**src/rtl/fp_pkg.sv**
```systemverilog
// Shared constants and FSM encoding for the single-precision FP datapath.
package fp_pkg;
  localparam int EXP_W    = 8;
  localparam int MAN_W    = 23;
  localparam int EXP_BIAS = 127;
  localparam int QBITS    = MAN_W + 2;

  localparam logic [31:0]      QNAN    = 32'h7FC00000;
  localparam logic [EXP_W-1:0] EXP_MAX = 8'hFF;

  typedef enum logic [2:0] {
    S_IDLE,
    S_UNPACK,
    S_DIVIDE,
    S_NORM,
    S_DONE
  } state_t;
endpackage

```
**src/rtl/fp_div_step.sv**
```systemverilog
// One restoring-division iteration: conditional subtract of the divisor, then shift.
module fp_div_step
  import fp_pkg::*;
(
  input  logic [MAN_W+1:0] rem_in,
  input  logic [MAN_W:0]   divisor,
  output logic [MAN_W+1:0] rem_out,
  output logic             q_bit
);
  logic [MAN_W+1:0] divisor_ext;
  logic [MAN_W+1:0] diff;

  assign divisor_ext = {1'b0, divisor};
  assign q_bit       = (rem_in >= divisor_ext);
  assign diff        = rem_in - divisor_ext;
  assign rem_out     = (q_bit ? diff : rem_in) << 1;
endmodule

```
**src/rtl/fp_div_seq.sv**
```systemverilog
// Iterative IEEE-754 single-precision divider, c = a / b, one quotient bit per clock.
module fp_div_seq
  import fp_pkg::*;
(
  input  logic        clk,
  input  logic        rst,
  input  logic        start,
  input  logic [31:0] a,
  input  logic [31:0] b,
  output logic        busy,
  output logic        done,
  output logic [31:0] c
);
  localparam int MW = MAN_W + 1;
  localparam int RW = MAN_W + 2;

  state_t               state;
  logic [31:0]          a_r, b_r;
  logic                 sign_r;
  logic [EXP_W-1:0]     ea_r, eb_r;
  logic [MW-1:0]        man_b_r;
  logic [RW-1:0]        rem_r, q_r;
  logic [4:0]           cnt_r;

  logic [RW-1:0]        rem_nxt;
  logic                 q_bit;

  logic [EXP_W-1:0]     ea, eb;
  logic [MAN_W-1:0]     fa, fb;
  logic                 sgn;
  logic                 a_nan, b_nan, a_inf, b_inf, a_zero, b_zero;
  logic                 spec_hit;
  logic [31:0]          spec_c;

  logic signed [9:0]    exp_n;
  logic [MAN_W-1:0]     frac_n;

  function automatic logic [31:0] pack_result(input logic s, input logic signed [9:0] e,
                                              input logic [MAN_W-1:0] f);
    if (e >= 10'sd255)
      return {s, EXP_MAX, {MAN_W{1'b0}}};
    else if (e <= 10'sd0)
      return {s, {EXP_W{1'b0}}, {MAN_W{1'b0}}};
    else
      return {s, e[EXP_W-1:0], f};
  endfunction

  fp_div_step u_step (
    .rem_in  (rem_r),
    .divisor (man_b_r),
    .rem_out (rem_nxt),
    .q_bit   (q_bit)
  );

  // Unpack and special-case classification of the registered operands
  always_comb begin
    ea     = a_r[30:23];
    eb     = b_r[30:23];
    fa     = a_r[22:0];
    fb     = b_r[22:0];
    sgn    = a_r[31] ^ b_r[31];
    a_nan  = (ea == EXP_MAX) && (fa != '0);
    b_nan  = (eb == EXP_MAX) && (fb != '0);
    a_inf  = (ea == EXP_MAX) && (fa == '0);
    b_inf  = (eb == EXP_MAX) && (fb == '0);
    a_zero = (ea == '0);
    b_zero = (eb == '0);

    spec_hit = 1'b1;
    spec_c   = QNAN;
    if (a_nan || b_nan)
      spec_c = QNAN;
    else if ((a_inf && b_inf) || (a_zero && b_zero))
      spec_c = QNAN;
    else if (a_inf || b_zero)
      spec_c = {sgn, EXP_MAX, {MAN_W{1'b0}}};
    else if (a_zero || b_inf)
      spec_c = {sgn, {EXP_W{1'b0}}, {MAN_W{1'b0}}};
    else
      spec_hit = 1'b0;
  end

  // Normalise: quotient lies in [0.5, 2); a leading 0 costs one exponent step
  always_comb begin
    exp_n = $signed({2'b00, ea_r}) - $signed({2'b00, eb_r}) + $signed(10'(EXP_BIAS));
    if (q_r[RW-1]) begin
      frac_n = q_r[RW-2:1];
    end else begin
      frac_n = q_r[RW-3:0];
      exp_n  = exp_n - 10'sd1;
    end
  end

  always_ff @(posedge clk or posedge rst) begin
    if (rst) begin
      state   <= S_IDLE;
      a_r     <= '0;
      b_r     <= '0;
      sign_r  <= 1'b0;
      ea_r    <= '0;
      eb_r    <= '0;
      man_b_r <= '0;
      rem_r   <= '0;
      q_r     <= '0;
      cnt_r   <= '0;
      c       <= '0;
      busy    <= 1'b0;
      done    <= 1'b0;
    end else begin
      done <= 1'b0;
      case (state)
        S_IDLE: begin
          // done high means this is the completion cycle, where start is ignored
          if (start && !done) begin
            a_r   <= a;
            b_r   <= b;
            busy  <= 1'b1;
            state <= S_UNPACK;
          end
        end
        S_UNPACK: begin
          sign_r  <= sgn;
          ea_r    <= ea;
          eb_r    <= eb;
          man_b_r <= {1'b1, fb};
          rem_r   <= {1'b0, 1'b1, fa};
          q_r     <= '0;
          cnt_r   <= '0;
          if (spec_hit) begin
            c     <= spec_c;
            state <= S_DONE;
          end else begin
            state <= S_DIVIDE;
          end
        end
        S_DIVIDE: begin
          rem_r <= rem_nxt;
          q_r   <= {q_r[RW-2:0], q_bit};
          cnt_r <= cnt_r + 5'd1;
          if (cnt_r == 5'(QBITS - 1))
            state <= S_NORM;
        end
        S_NORM: begin
          c     <= pack_result(sign_r, exp_n, frac_n);
          state <= S_DONE;
        end
        S_DONE: begin
          done  <= 1'b1;
          busy  <= 1'b0;
          state <= S_IDLE;
        end
        default: state <= S_IDLE;
      endcase
    end
  end
endmodule
```
**config.mk**
```make
export PLATFORM = ihp-sg13g2
export DESIGN_NAME = fp_div_seq
export DESIGN_NICKNAME = d
export VERILOG_FILES = /design/src/rtl/fp_pkg.sv /design/src/rtl/fp_div_step.sv /design/src/rtl/fp_div_seq.sv
export SDC_FILE = /design/constraint.sdc
export NUM_CORES = 1
export LEC_CHECK = 0
export BUFFER_PORTS_ARGS = -buffer_cell sg13g2_buf_4
export CAP_MARGIN = 20
export CORE_ASPECT_RATIO = 1.2
export CORE_MARGIN = 35
export CORE_UTILIZATION = 30
export CTS_BUF_LIST = sg13g2_buf_16
export DETAILED_ROUTE_END_ITERATION = 8
export GPL_TIMING_DRIVEN = 0
export PLACE_DENSITY = 0.51
export SLEW_MARGIN = 20
export SYNTH_ARGS = -nofsm -noshare
export SYNTH_HDL_FRONTEND = slang
export SYNTH_SLANG_ARGS = --single-unit
```
**constraint.sdc**
```tcl
create_clock -name clk -period 5.96 [get_ports clk]
set_input_delay 1.192 -clock clk [delete_from_list [all_inputs] [get_ports clk]]
set_output_delay 1.192 -clock clk [all_outputs]
set_load 0.1 [all_outputs]
```
==> results.ini <==
[outcome]
status = finished, violations left
violations = max-fanout violations

[route]
wl_per_cell_um = 32.9
drt_wl_total_um = 48800
drtAntennaViolNets = 0
vias = 9637
drc = 0
dr.pass1.iters = 5
vias_per_cell = 6.49
initialDrtViolationCount = 514

[cells_and_area]
layout-area-overhead-vs-synth_pct = 21.6
num_antenna_cells = 0
finalNetCount = 1548
multi_input_area_um2 = 9400
drive_gt1_share_pct = 12.8
seqCellArea_um2 = 9650
nFillCells = 4176
final_cells = 1484
post-route-cell-area_um2 = 24700

[grt]
grt-busiest-layer = Metal2
grt-ovfl-total = 0
grt_pass1_wl_um = 72400
antenna_found_initial = 0
grt_util_metal2_pct = 12.9
use_metal3_pct = 10.2
grtUsagemetal4_pct = 0.188
grt_max_degree = 17
grt_pass1_vias = 9928
grt_util_all_layers_pct = 5.76

[clock_network]
clock_latency_ps = 290
ctsResizeCount = 0
clockBufferDepth = 3
cts_buffers = 49
cts_htree_levels = 5
root_buffer = buf_16
clk_pin_slew_ps = 20
cts_hold_buf = 0
cts_setup_buffers = 0
cts_tree = built
cts.sinks = 197

[placed_design]
gp_congestion = 0.515
portBuffers = 100
placedCellCount = 1429
place_ws_ps = 3010
hpwl_um = 39100
post_dp_cell_area_um2 = 22400

[floorplanning]
die-area_um2 = 109000
initial_core_util_pct = 30.6
rows = 74
io_pins = 101
core_area_um2 = 66300
taps = 0
die_w_um = 308
fp.dieH_um = 355

[pwr]
total_power_mw = 7.51
power_density_nw_per_um2 = 304
p_leak_nw = 2760
peakVddDrop_mv = 6.06

[timing]
fin_worst_skew_ps = 6.25
drv_fanout = 1
maxSlewHeadroom_pct = 83.0
maxSlewViolCount = 0
timing.final.crit_period_ps = 2690
rsz0062_at_grt = no
worst_slew_pin_slew_ps = 426
setup_viol = 0
setup_slack_ps = 3270
finalHoldWorstSlack_ps = 283
hold_violations = 0
max_freq_ghz = 0.372
finalCritPeriodShare_pct = 45.1

[worst_setup_path]
crit_fanout = 8
critPathLaunchType = flip-flop
endpoint_kind = flip-flop
timing_worst_setup_path_type = flip-flop to flip-flop
cp.arrival_ps = 2850
cp.required_ps = 6120

[yosys]
synth_fp_nets = 1302
muxShareOfSynthArea_pct = 9.38
yosysTopAreaCell = dfrbpq_1
synth.top_cells.by_area = dfrbpq_1 (48%), mux2_1 (9.4%), o21ai_1 (5.5%), nand2_1 (4.3%), a21oi_1 (2.7%)
synth_comb_area_leader = simple AND/OR/NAND/NOR gates
synth_seq_cells = 197
synth_compound_area_share_pct = 13.7
synth_most_common_cell = dfrbpq_1
synth-simple-area-share_pct = 19.6
synth_xor_area_share_pct = 3.57
synth-seq-area-share_pct = 47.5
yosysTopAreaCellShare_pct = 47.5
ys_types = 37
syn_inst = 1235
netlist_top_cells_count = dfrbpq_1 (197), o21ai_1 (122), nand2_1 (119)
synthesis.area_um2 = 20300
syn_area_per_cell_um2 = 16.4
synthFlopType = dfrbpq_1
yosys_warnings = 1

[run]
maxCapViolations = 0

[min_path]
min_path_type = flip-flop to flip-flop

cell families after synthesis:
kind of cell | after synthesis
AOI/OAI and AO/OA | 272
muxes | 105
and+or+nand+nor | 446
DFF | 197
xor gates and xnor gates | 50
buffers and inverters | 165
layout by cell type (no fill, tap or decap), types with 6 or more instances in the layout:
cell type,Yosys,layout
nand3_1,21,21
a21o_1,6,6
or3_1,7,7
a21oi_1,61,61
buf_16,0,49
and4_1,11,11
nor3_1,46,46
buf_8,7,7
mux2_1,105,105
buf_1,66,161
nor2_1,51,51
a22oi_1,44,44
buf_4,5,105
nand2_1,119,119
nand2b_1,46,46
nand4_1,22,22
o21ai_1,122,122
a221oi_1,35,35
xnor2_1,33,33
xor2_1,17,17
nor4_1,34,34
nor2b_1,51,51
buf_2,17,17
and2_1,21,21
inv_1,69,74
dfrbpq_1,197,197
flip-flops by register name, indices dropped and copies added, names as in the netlist, 3 cells and up:
register	count
a_r	32
b_r	32
c	32
cnt_r	5
ea_r	8
eb_r	8
man_b_r	24
q_r	25
rem_r	25
state	3
path summary, 6_finish.rpt:
kind	slack [ps]	to	from	cells past startpoint
min in group asynchronous	1580	q_r[9]$_DFFE_PP0P_	rst	5
max in group asynchronous	3690	b_r[25]$_DFFE_PP0P_	rst	7
hold / removal	280	c[17]$_DFFE_PP0P_	c[17]$_DFFE_PP0P_	2
setup / recovery	3270	c[0]$_DFFE_PP0P_	ea_r[0]$_DFFE_PP0P_	18
setup reg to reg	3270	c[0]$_DFFE_PP0P_	ea_r[0]$_DFFE_PP0P_	18
hold reg to reg	280	c[17]$_DFFE_PP0P_	c[17]$_DFFE_PP0P_	2
per-layer routing:
metal | part of all wire (%) | routed length (um)
Metal4 | 3.6 | 1750
Metal2 | 48 | 23200
Metal3 | 49 | 23800
Metal5 | 0.080 | 39
through the flow:
stage | TNS [ps] | util [%]
after floorplan | 0 | -
after global placement | -51380 | 32.8
after detailed placement | 0 | 33.8
after CTS | 0 | 37.2
after global routing | 0 | 37.2
final | 0 | 37.2
power breakdown:
part	switching, mW	internal (mW)	total, mW
registers	0.299	2.53	2.83
clock network	0.496	1.19	1.69
logic	1.71	1.27	2.98
total	2.51	5.00	7.51
final cells by class:
cell class                      count  share of cell area, %
Multi-Input combinational cell    873                   38.1
Timing Repair Buffer              195                   8.67
Buffer                             95                   3.53
Clock inverter                      5                  0.110
Sequential cell                   197                   39.1
Clock buffer                       49                   9.00
Inverter                           70                   1.55
critical path, stage by stage, from the launching register on:
cell and delay (ps):
dfrbpq_1 180, buf_8 70, buf_1 150, nor2b_2 70
o21ai_1 230, a21oi_2 130, or4_1 200, buf_4 90
a21oi_2 80, buf_4 110, buf_1 170, mux2_1 150
nand4_1 180, nand4_1 110, buf_4 130, buf_2 90
buf_1 170, o21ai_1 130, o21ai_1 100
Power figures use the tool's default switching activity.
